$ cat src/rtl/lsu_pkg.sv
// Shared types and constants for the load/store unit: state encoding,
// RV32I funct3 codes, the one-hot size strobe bundle and load extension.
package lsu_pkg;

    typedef enum logic [1:0] {
        IDLE  = 2'd0,
        ISSUE = 2'd1,
        WAIT  = 2'd2,
        DONE  = 2'd3
    } lsu_state_e;

    localparam logic [2:0] F3_LB  = 3'b000;
    localparam logic [2:0] F3_LH  = 3'b001;
    localparam logic [2:0] F3_LW  = 3'b010;
    localparam logic [2:0] F3_LBU = 3'b100;
    localparam logic [2:0] F3_LHU = 3'b101;
    localparam logic [2:0] F3_SB  = 3'b000;
    localparam logic [2:0] F3_SH  = 3'b001;
    localparam logic [2:0] F3_SW  = 3'b010;

    typedef struct packed {
        logic lb;
        logic lbu;
        logic lh;
        logic lhu;
        logic lw;
        logic sb;
        logic sh;
        logic sw;
    } lsu_strobe_t;

    // Extension is idempotent, so data that mmio already extended passes unchanged.
    function automatic logic [31:0] extendLoad(input logic [2:0] funct3, input logic [31:0] raw);
        case (funct3)
            F3_LB:   extendLoad = {{24{raw[7]}}, raw[7:0]};
            F3_LBU:  extendLoad = {24'h0, raw[7:0]};
            F3_LH:   extendLoad = {{16{raw[15]}}, raw[15:0]};
            F3_LHU:  extendLoad = {16'h0, raw[15:0]};
            default: extendLoad = raw;
        endcase
    endfunction

endpackage

$ cat src/rtl/lsu_size_decode.sv
// Combinational decode of funct3 and access type into one-hot size strobes,
// a legality flag and the address bits that must be zero for alignment.
module lsu_size_decode
    import lsu_pkg::*;
(
    input  logic [2:0]  funct3_i,
    input  logic        is_load_i,
    input  logic        is_store_i,
    output lsu_strobe_t strobe_o,
    output logic        legal_o,
    output logic [1:0]  align_mask_o
);

    always_comb begin
        strobe_o     = '0;
        legal_o      = 1'b0;
        align_mask_o = 2'b00;
        if (is_load_i) begin
            legal_o = 1'b1;
            case (funct3_i)
                F3_LB:   strobe_o.lb = 1'b1;
                F3_LBU:  strobe_o.lbu = 1'b1;
                F3_LH:   begin strobe_o.lh = 1'b1;  align_mask_o = 2'b01; end
                F3_LHU:  begin strobe_o.lhu = 1'b1; align_mask_o = 2'b01; end
                F3_LW:   begin strobe_o.lw = 1'b1;  align_mask_o = 2'b11; end
                default: legal_o = 1'b0;
            endcase
        end else if (is_store_i) begin
            legal_o = 1'b1;
            case (funct3_i)
                F3_SB:   strobe_o.sb = 1'b1;
                F3_SH:   begin strobe_o.sh = 1'b1; align_mask_o = 2'b01; end
                F3_SW:   begin strobe_o.sw = 1'b1; align_mask_o = 2'b11; end
                default: legal_o = 1'b0;
            endcase
        end
    end

endmodule

$ cat src/rtl/lsu.sv
// Load/store unit: issues one access to mmio, waits LOAD_LATENCY, returns the result.
// Define LSU_MISALIGN_TRAP_EN to report misaligned/unknown accesses through resp_err.
module lsu
    import lsu_pkg::*;
#(
    parameter int LOAD_LATENCY = 1
) (
    input  logic        clk,
    input  logic        rst_n,
    input  logic        req_valid,
    output logic        req_ready,
    input  logic        req_is_load,
    input  logic        req_is_store,
    input  logic [2:0]  req_funct3,
    input  logic [31:0] req_base,
    input  logic [31:0] req_offset,
    input  logic [31:0] req_wdata,
    output logic        resp_valid,
    input  logic        resp_ready,
    output logic [31:0] resp_rdata,
    output logic        resp_err,
    output logic [31:0] bus_address,
    output logic [31:0] bus_wdata,
    input  logic [31:0] bus_rdata,
    output logic        bus_load_enable,
    output logic        bus_store_enable,
    output logic        bus_is_lb,
    output logic        bus_is_lbu,
    output logic        bus_is_lh,
    output logic        bus_is_lhu,
    output logic        bus_is_lw,
    output logic        bus_is_sb,
    output logic        bus_is_sh,
    output logic        bus_is_sw
);

    localparam logic [1:0] LAST_WAIT = 2'(LOAD_LATENCY - 1);

    lsu_state_e  state_q, state_d;
    logic [31:0] addr_q, wdata_q, rdata_q;
    logic [2:0]  funct3_q;
    logic        isLoad_q, err_q;
    lsu_strobe_t strobe_q;
    logic [1:0]  cnt_q;

    lsu_strobe_t decStrobe;
    logic        decLegal;
    logic [1:0]  decMask;
    logic [31:0] rawAddr, issueAddr;
    logic        accept, skipBus, errNow, busActive;

    lsu_size_decode u_decode (
        .funct3_i     (req_funct3),
        .is_load_i    (req_is_load),
        .is_store_i   (req_is_store),
        .strobe_o     (decStrobe),
        .legal_o      (decLegal),
        .align_mask_o (decMask)
    );

    assign rawAddr = req_base + req_offset;
    assign accept  = (state_q == IDLE) && req_valid && (req_is_load ^ req_is_store);

    // Accesses that skip the bus go straight from IDLE to DONE.
`ifdef LSU_MISALIGN_TRAP_EN
    assign skipBus   = !decLegal || ((rawAddr[1:0] & decMask) != 2'b00);
    assign errNow    = skipBus;
    assign issueAddr = rawAddr;
`else
    assign skipBus   = !decLegal;
    assign errNow    = 1'b0;
    assign issueAddr = {rawAddr[31:2], rawAddr[1:0] & ~decMask};
`endif

    always_ff @(posedge clk or negedge rst_n) begin
        if (!rst_n) begin
            state_q <= IDLE;
        end else begin
            state_q <= state_d;
        end
    end

    always_comb begin
        state_d = state_q;
        case (state_q)
            IDLE:    if (accept) state_d = skipBus ? DONE : ISSUE;
            ISSUE:   state_d = isLoad_q ? WAIT : DONE;
            WAIT:    if (cnt_q == LAST_WAIT) state_d = DONE;
            DONE:    if (resp_ready) state_d = IDLE;
            default: state_d = IDLE;
        endcase
    end

    always_ff @(posedge clk or negedge rst_n) begin
        if (!rst_n) begin
            addr_q   <= '0;
            wdata_q  <= '0;
            rdata_q  <= '0;
            funct3_q <= '0;
            isLoad_q <= 1'b0;
            err_q    <= 1'b0;
            strobe_q <= '0;
            cnt_q    <= '0;
        end else begin
            if (accept) begin
                addr_q   <= issueAddr;
                wdata_q  <= req_wdata;
                funct3_q <= req_funct3;
                isLoad_q <= req_is_load;
                strobe_q <= skipBus ? '0 : decStrobe;
                err_q    <= errNow;
                rdata_q  <= '0;
            end
            cnt_q <= (state_q == WAIT) ? cnt_q + 2'd1 : 2'd0;
            if ((state_q == WAIT) && (cnt_q == LAST_WAIT)) begin
                rdata_q <= extendLoad(funct3_q, bus_rdata);
            end
        end
    end

    // All bus outputs derive from state_q so reset drops them asynchronously.
    always_comb begin
        busActive        = (state_q == ISSUE) || (state_q == WAIT);
        req_ready        = (state_q == IDLE);
        resp_valid       = (state_q == DONE);
        resp_rdata       = (state_q == DONE) ? rdata_q : 32'h0;
        resp_err         = (state_q == DONE) ? err_q : 1'b0;
        bus_address      = busActive ? addr_q : 32'h0;
        bus_wdata        = busActive ? wdata_q : 32'h0;
        bus_load_enable  = (state_q == ISSUE) && isLoad_q;
        bus_store_enable = (state_q == ISSUE) && !isLoad_q;
        bus_is_lb        = busActive && strobe_q.lb;
        bus_is_lbu       = busActive && strobe_q.lbu;
        bus_is_lh        = busActive && strobe_q.lh;
        bus_is_lhu       = busActive && strobe_q.lhu;
        bus_is_lw        = busActive && strobe_q.lw;
        bus_is_sb        = busActive && strobe_q.sb;
        bus_is_sh        = busActive && strobe_q.sh;
        bus_is_sw        = busActive && strobe_q.sw;
    end

endmodule

$ cat config.mk
export PLATFORM = asap7
export DESIGN_NAME = lsu
export DESIGN_NICKNAME = d
export VERILOG_FILES = /design/src/rtl/lsu_pkg.sv /design/src/rtl/lsu_size_decode.sv /design/src/rtl/lsu.sv
export SDC_FILE = /design/constraint.sdc
export NUM_CORES = 1
export LEC_CHECK = 0
export BUFFER_PORTS_ARGS = -buffer_cell BUFx2_ASAP7_75t_R
export CAP_MARGIN = 0
export CORE_MARGIN = 2.5
export CORE_UTILIZATION = 45
export CORNER = TC
export CTS_CLUSTER_SIZE = 12
export DETAILED_ROUTE_END_ITERATION = 8
export PLACE_DENSITY = 0.76
export SLEW_MARGIN = 10
export SYNTH_ARGS = -nofsm -noshare
export SYNTH_HDL_FRONTEND = slang
export SYNTH_HIERARCHICAL = 1
export SYNTH_MINIMUM_KEEP_SIZE = 0
export SYNTH_SLANG_ARGS = --single-unit
$ cat constraint.sdc
# times in ps, capacitances in fF
create_clock -name clk -period 413 [get_ports clk]
set_clock_uncertainty 10 [all_clocks]
set_input_delay 82.6 -clock clk [delete_from_list [all_inputs] [get_ports clk]]
set_output_delay 82.6 -clock clk [all_outputs]
set_load 2 [all_outputs]
* Word level (Yosys, flattened, before mapping)
Index checks and enable logic that the tools add are counted.
** Storage, ports and cells
- Register bits :: 112
- Bits of input ports :: 137
- Output and inout port bits :: 109
- Word-level logic and storage cells :: 87
** Operators by class
- Add/sub/neg operators :: 2
- Eq/ne operators :: 13
- Mux-type cells :: 30
- Bitwise gates (word level) :: 3
- Reductions and logical operators :: 24
** Operators by type and width (count)
- 2-to-1 mux 32 bit :: 5
- one-hot mux 32 bit (4 select lines) :: 1
- adder 32 bit :: 1
- 2-to-1 mux 2 bit :: 7
- logical AND 1 bit :: 13
- equality test 3 bit (second input constant) :: 4
- 2-to-1 mux 1 bit :: 10
- 2-to-1 mux 8 bit :: 1
- one-hot mux 2 bit (2 select lines) :: 2
- one-hot mux 2 bit (4 select lines) :: 1
- equality test 3 x 1 -> 1 bit (second input constant) :: 2
- logical NOT 3 bit :: 2
- 2-to-1 mux 3 bit :: 2
- 2-to-1 mux 5 bit :: 1
- OR reduction 5 bit :: 1
- equality test 2 bit (second input constant) :: 2
- logical NOT 2 bit :: 2
- != test 2 x 1 -> 1 bit (second input constant) :: 2
- equality test 3 x 2 -> 1 bit (second input constant) :: 1
- AND reduction 3 bit :: 1
- OR reduction 3 bit :: 1
- adder 2 x 1 -> 2 bit (second input constant) :: 1
- AND 2 bit :: 1
- equality test 2 x 1 -> 1 bit (second input constant) :: 1
- 7 further kinds :: 7

* Depth between registers and ports, before layout
Gate-level depths: netlist of run 1.
- Word-level depth :: 8
- Gate-level depth with buffers :: 8
- Depth with buffers taken out :: 8

* Cells and area by module
Netlist of run 1, hierarchy kept.
** Modules (own cells, without submodules)
- lsu :: times used 1, cells an instance 840, area an instance 114.205 um^2, sequential area each 42.457 um^2
- lsu_size_decode :: times used 1, cells an instance 23, area an instance 1.983 um^2, sequential area each 0.000 um^2

* Worst setup path after synthesis of run 1
OpenSTA, ideal clock, no wires.
- Path kind :: input to register
- From :: input port req_base[0]
- To :: register addr_q[16]
- Library setup time :: 28.5 ps
- Data arrival time :: 313.5 ps
- Required time :: 374.5 ps
- Path slack :: 60.9 ps
- Stages on the path :: 8
- Buffers on the path :: 0
- Cells stage by stage :: AND2x2 FAx1 MAJx2 AO211x2 NAND2x1 AOI211x1 OA211x2 AOI221x1
** Between the ends
- Word-level cells in the longest chain between the ends :: 1
** RTL lines
- start, declared :: line lsu.sv:15 : input logic [31:0] req_base,
- adder 32 bit :: line lsu.sv:61 : assign rawAddr = req_base + req_offset;
- end signal, assigned :: line lsu.sv:106 : addr_q <= issueAddr;
- end, declared :: line lsu.sv:40 : logic [31:0] addr_q, wdata_q, rdata_q;
No other way between the ends.
A chain may end at the register's enable or synchronous reset.

* Worst setup path in the final report of run 1
- From :: register state_q[0]
- To :: output port bus_wdata[15]
** Between the ends
- Word-level cells in the longest chain between the ends :: 3
- Elaborated cells on any way between the ends :: 4
- Classes of those cells :: eq/ne: 2; mux: 1; reduce/logical: 1
** RTL lines
- start, declared :: line lsu.sv:39 : lsu_state_e state_q, state_d;
- start signal, assigned :: line lsu.sv:79 : state_q <= state_d;
- equality test 2 x 1 -> 1 bit or equality test 2 bit (tied branches) :: line lsu.sv:123 : busActive = (state_q == ISSUE) || (state_q == WAIT);
- logical OR 1 bit * :: line lsu.sv:123
- 2-to-1 mux 32 bit * :: line lsu.sv:129 : bus_wdata = busActive ? wdata_q : 32'h0;
- end, declared :: line lsu.sv:23 : output logic [31:0] bus_wdata,
Every way passes the cells marked *; elsewhere a longest branch is shown, timed or not.

==> impl_results.md, run 1 <==
* Latest clock arrival within the worst-skew pair at 69 ps
* N_diodes at 0
* Drt total wl at 3120 um
* Largest family of logic cells by synthesized area: simple AND/OR/NAND/NOR gates
* Vias post-DR at 9226
* Total I/O pin count at 246
* Row cnt at 58
* Endpoints failing hold at 0
* Fin crit share at 95.0%
* Width of the die at 21.1 um
* Worst-margin pin slew at 148 ps
* Wire length on M3 at 1400 um
* Layout Cells excl Fill at 1321
* Leading register cell type out of synthesis: DFFASRHQNx1
* DR iter-0 viols at 215
* Max_cap viols at 0
* Most frequent cells in the layout: BUFx2, NOR2x1, AO21x1
* Worst EP required at 320 ps
* P_sw at 0.807 mW
* Pwr Density at 13200 nW/um2
* Worst Setup End Kind: primary output
* Asr flop ratio synth at 100%
* Total gr overflow at 0
* Critical path depth at 4
* Routed Antenna Nets at 0
* Crit Path Class: register to primary output
* Die Height at 21.1 um
* Routed M2 length at 1140 um
* CTS tree: done
* Vias in the first global route at 8373
* CP Data Arrival Time at 300 ps
* CTS sink cnt at 112
* Critical path cell sequence: XNOR2x2, BUFx6f, NOR2x1, BUFx2
* Status: completed
* Crit-path max cell delay at 87 ps
* Initial core utilization at 46.4%
* Final net count at 1338
* Worst reg2reg endpoint: wdata_q[13]
* Final Setup Violations at 0
* Router iterations before antenna repair at 4
* Crit path time final at 392 ps
* Final HPWL DP at 2540 um
* First-pass GRT wire length at 4630 um
* Largest net degree at the start of global routing at 74
* FF+latch count, synth at 112
* Clk slew on worst S/H paths at 32 ps
* DR vias/cell at 6.98
* Register share of total power at 32.7%
* Placed cell count at 1304
* Type of origin of the critical path: register
* Unrepaired setup endpoints after global routing: false
* Fill count at 1447
* Area grow syn2layout at 22.6%
* Final instance area at 142 um2
* Crit Reg-Reg Startpoint: state_q[1]
* Ys Warns at 33
* P_leak at 100 nW
* Placed cell areas at 141 um2
* Simple-gate share of the synthesized area at 25.4%
* XOR/XNOR share of the synthesized area at 7.01%
* Adder-Cell Fraction of Synth Area at 2.89%
* Routed wl M4 at 353 um
* Worst reg-to-reg setup slack at 88 ps
* CP endpoint: bus_wdata[15]
* Hold buffers post-CTS at 0
* Slew headroom at 53.6%
* Worst path slowest cell: DFFASRHQNx1
* Port Buffer Count at 244
* Clk buf depth at 2
* Comb pwr share at 58.1%
* Residual DRC at 0
* Compound-Gate Fraction of Synth Area at 22.8%
* Register-to-Register Path Depth at 6
* Max Transition Viols Final at 0
* Hold crit path type: input pin to async pin
* Synth cell types at 45
* Fin Setup TNS at 0 ps
* Max Fclk at 2550 MHz
* Commonest non-fill, non-tap cell in the layout: BUFx2
* Core Area at 250 um2
* GR Util All Layers at 8.17%
* # resized after CTS at 0
* Post-DR wirelength/cell at 2.36 um
* TritonCTS Buffers at 9
* Crit path max fanout at 24
* Root buffer cell: BUFx4
* Seq/Total Area, Yosys at 36.5%
* Switching fraction of total power at 42.8%
* Mapped Avg Cell Area at 0.135 um2
* Share of cells above drive strength 1 at 41.8%
* Cells after Synth at 863
* H-tree depth at 3
* Synthesized area at 116 um2
* P_int at 1.08 mW
* VDD IR max at 6.28 mV
* Routability cong. at 0.547
* Clock power share at 9.2%
* Die Area at 444 um2
* CP Buf/Inv Count at 2
* CP top delay family: flip-flops
* Setup crit start: state_q[0]
* Setup Buffers After CTS at 1
==> worst reg2reg max path, stage delays in order, from the launching register on <==
cell and delay, ps:
DFFASRHQNx1 86, AND3x1 57, AND2x2 33, BUFx10 40, BUFx6f 53, NOR2x1 20
AO21x1 23
==> state kept, by name, indices dropped and copies added (netlist names) <==
| register | flops |
|---|---|
| addr_q | 32 |
| funct3_q | 3 |
| cnt_q | 2 |
| state_q | 2 |
| rdata_q | 32 |
| wdata_q | 32 |
| isLoad_q | 1 |
| strobe_q | 8 |
==> metrics by stage <==
| stage | hold WS (ps) | setup WS, ps | power [mW] | utilization, % |
|---|---|---|---|---|
| CTS | 7.99 | 21.1 | 1.91 | 56.9 |
| global placement | 48.2 | 25.7 | 1.73 | 56.2 |
| global route | 4.98 | 4.98 | 1.97 | 56.9 |
| detailed placement | 49.6 | 21.5 | 1.73 | 56.2 |
| finish | 8.73 | 20.6 | 1.88 | 56.9 |
| floorplan | 46.7 | 60.9 | 1.40 | - |
==> final cells by class <==
class / count / area [um2] / area share, %
Tap cell: 116 / 3.38 / 2.37
Tie cell: 113 / 4.94 / 3.47
Multi-Input combinational cell: 642 / 67.5 / 47.4
Clock inverter: 6 / 0.612 / 0.430
Sequential cell: 112 / 42.5 / 29.8
Inverter: 62 / 2.71 / 1.90
Timing Repair Buffer: 260 / 19.7 / 13.8
Clock buffer: 10 / 1.12 / 0.788
==> kinds of logic after synthesis <==
group / count (synthesis)
flops: 112
fa+ha+maj: 25
simple gates: 330
xor+xnor: 50
buf+inv: 107
compound gates: 237
other cells: 2
==> cells in the mapped netlist (all sizes together), types with 12 or more instances <==
cell       number  area share (%)
OA211          12             1.2
AND3           48             3.6
BUF            45             2.9
DFFASRHQN     112              37
AND4           12             1.1
AO32           36             3.6
AND2          101             7.7
MAJ            24             2.7
INV            62             2.3
OR2            16             1.2
OA21           18             1.6
XOR2           42             5.9
NOR2          117             8.8
AO21          118             8.9
AOI211         12             1.8
NAND2          22             1.7
==> power groups by stage <==
stage | sequential, mW | clock (mW) | combinational (mW)
after global placement | 0.626 | 0 | 1.10
after detailed placement | 0.627 | 0 | 1.11
after global routing | 0.625 | 0.186 | 1.16
final | 0.616 | 0.174 | 1.10
after floorplan | 0.610 | 0 | 0.793
after CTS | 0.617 | 0.177 | 1.11
==> metal layers <==
metal / part of all wire (%) / GRT usage (%)
M6: 0 / 0
M7: 0 / 0
M5: 7.1 / 3.54
M2: 37 / 18.1
M4: 11 / 3.19
M3: 45 / 15.4
==> how the worst min path moves through the flow <==
| stage | startpoint | cells after the start | end |
|---|---|---|---|
| floorplan | addr_q[0] | 1 | addr_q[0] |
| global placement | addr_q[0] | 1 | addr_q[0] |
| detailed placement | addr_q[1] | 1 | addr_q[1] |
| CTS | resp_ready | 2 | state_q[1] |
| global route | resp_ready | 2 | state_q[1] |
| finish | rst_n | 1 | wdata_q[19] |
No activity file was read; power rests on OpenSTA's default activity.
==> run 2, diff against run 1 <==
--- a/config.mk
+++ b/config.mk
@@ -16,6 +16,4 @@
 export SLEW_MARGIN = 10
 export SYNTH_ARGS = -nofsm -noshare
 export SYNTH_HDL_FRONTEND = slang
-export SYNTH_HIERARCHICAL = 1
-export SYNTH_MINIMUM_KEEP_SIZE = 0
 export SYNTH_SLANG_ARGS = --single-unit
==> run 2 against run 1 <==
Against the previous run: hold slack better by 3.0 ps; global-route usage barely moved; critical path type unchanged; non-clock buffer count shrank 4; first-iteration DRC count rose by 36%.
==> impl_results.md, run 2 <==
* Cells after Synth at 844
* Clock power share at 8.7%
* Vias post-DR at 9167
* Total I/O pin count at 246
* Critical path cell sequence: XNOR2x2, BUFx6f, NOR2x1, BUFx2
* Crit Path Class: register to primary output
* Crit Reg-Reg Startpoint: state_q[1]
* Final HPWL DP at 2500 um
* Latest clock arrival within the worst-skew pair at 69 ps
* Final instance area at 142 um2
* Die Area at 442 um2
* Pwr Density at 13800 nW/um2
* Seq/Total Area, Yosys at 36.7%
* Hold path startpoint: resp_ready
* Unrepaired setup endpoints after global routing: false
* Cell accounting for the most synthesized area: DFFASRHQNx1
* Core Area at 250 um2
* Die Height at 21.0 um
* Worst EP required at 320 ps
* Routability cong. at 0.530
* Critical path depth at 4
* P_int at 1.10 mW
* Total gr overflow at 0
* VDD IR max at 6.40 mV
* Area grow syn2layout at 22.9%
* Most frequent cells in the layout: BUFx2, NOR2x1, AO21x1
* Initial core utilization at 46.2%
* P_leak at 97.5 nW
* Share of cells above drive strength 1 at 42.0%
* Top-count cell post-synth: NOR2x1
* Worst Hold End: state_q[1]
* Routed Antenna Nets at 0
* Crit-path max cell delay at 81 ps
* Synth area leaders: DFFASRHQNx1, NOR2x1, AO21x1, XOR2x2, AND2x2
* Synthesized area at 116 um2
* Fin crit share at 95.9%
* Clk buf depth at 2
* Root buffer cell: BUFx4
* Register share of total power at 33.5%
* Row cnt at 58
* Endpoints failing hold at 0
* Residual DRC at 0
* Drt total wl at 3080 um
* Commonest non-fill, non-tap cell in the layout: BUFx2
* P_sw at 0.865 mW
* Register-to-Register Path Depth at 6
* H-tree depth at 3
* # resized after CTS at 0
* CTS tree: done
* Mapped Avg Cell Area at 0.137 um2
* Crit path max fanout at 33
* Router iterations before antenna repair at 5
* Setup Buffers After CTS at 0
* FF+latch count, synth at 112
* Worst path slowest cell: DFFASRHQNx1
* Final net count at 1313
* Largest net degree at the start of global routing at 83
* Asr flop ratio synth at 100%
* N_diodes at 0
* Commonest cells post-synth: NOR2x1, AO21x1, DFFASRHQNx1
* DR vias/cell at 7.07
* GR Util All Layers at 8.13%
* Clk slew on worst S/H paths at 32 ps
* CP Data Arrival Time at 304 ps
* Vias in the first global route at 8344
* Type of origin of the critical path: register
* CTS sink cnt at 112
* Ys Warns at 1
* Layout Cells excl Fill at 1296
* Max Fclk at 2520 MHz
* Worst reg2reg endpoint: addr_q[31]
* Hold crit path type: input pin to register
* Worst reg-to-reg setup slack at 89 ps
* Fin Hold WS at 11.8 ps
* Util after Layout at 56.8%
* Hold buffers post-CTS at 0
* CP top delay family: flip-flops
* Crit path time final at 396 ps
* Synth cell types at 37
* Switching fraction of total power at 44.1%
* First-pass GRT wire length at 4570 um
* Final Setup Violations at 0
* CP Buf/Inv Count at 2
* Status: completed
* Max_cap viols at 0
* Worst Setup End Kind: primary output
* Post-DR wirelength/cell at 2.38 um
* Post-synth top area share at 36.7%
* Port Buffer Count at 244
* Cells on Worst Hold Path at 2
* Leading register cell type out of synthesis: DFFASRHQNx1
* DR iter-0 viols at 293
* Fin Setup TNS at 0 ps
* Max Transition Viols Final at 0
* Width of the die at 21.0 um
* Slew headroom at 39.2%
* Placed cell count at 1280
* Placed cell areas at 140 um2
* Comb pwr share at 57.8%
* TritonCTS Buffers at 9
* Worst-margin pin slew at 195 ps
* Regs by FF count: addr_q: 32 flops, rdata_q: 32 flops, wdata_q: 32 flops
==> run 2: cell types whose count changed after synthesis, moves of 8 or more <==
cell,delta
AND3x1,-23
NOR2x1,+61
AND2x2,-16
XOR2x2,+13
INVx1,-47
XOR2x1,-8
==> run 2: power groups by stage <==
stage / logic [mW] / clock network, mW / registers [mW]
2_1_floorplan: 0.817 / 0 / 0.656
3_3_place_gp: 1.14 / 0 / 0.667
3_5_place_dp: 1.15 / 0 / 0.669
4_1_cts: 1.15 / 0.175 / 0.659
5_1_grt: 1.20 / 0.183 / 0.668
6_report: 1.13 / 0.171 / 0.659
==> run 2: routing by layer <==
metal / global-route usage (%) / up-vias / wire, um
M7: 0 / - / 0
M6: 0 / 0 / 0
M5: 4.57 / 0 / 276
M4: 3.89 / 144 / 394
M3: 15.1 / 596 / 1360
M2: 16.6 / 4941 / 1050
M1: - / 3486 / -
==> run 2: cell families (layout without fill, tap and decap cells) <==
family	count (synthesis)	count (layout)	share of synthesized area [%]
AOI/OAI and AO/OA	232	232	21.8
xor gates and xnor gates	51	51	7.07
adders and majority gates	26	26	3.01
buffers and inverters	62	287	3.54
DFF	112	112	36.7
other	2	113	0.0756
and+or+nand+nor	359	359	27.8
==> run 2: cell type report <==
| type | instances | area [um2] |
|---|---|---|
| clock buffer | 9 | 0.919 |
| clock inverter | 7 | 1.40 |
| fill | 1394 | 108 |
| inverter | 15 | 0.656 |
| multi-input combinational | 668 | 69.1 |
| sequential | 112 | 42.5 |
| tap | 116 | 3.38 |
| tie | 113 | 4.94 |
| timing repair buffer | 256 | 19.4 |
==> run 2: worst max-delay path by stage <==
stage,startpoint,slack [ps],end
after detailed placement,req_base[0],15,addr_q[14]
after global routing,state_q[0],0.7,bus_wdata[21]
final,state_q[0],17,bus_address[30]
after global placement,req_base[0],17,addr_q[14]
after floorplan,req_base[0],54,addr_q[16]
after CTS,state_q[1],7,resp_rdata[17]
==> run 2: stage by stage <==
| stage | setup WS (ps) | power [mW] |
|---|---|---|
| floorplan | 54.5 | 1.47 |
| global placement | 16.5 | 1.81 |
| detailed placement | 14.9 | 1.82 |
| CTS | 6.57 | 1.99 |
| global route | 0.721 | 2.05 |
| finish | 16.8 | 1.96 |
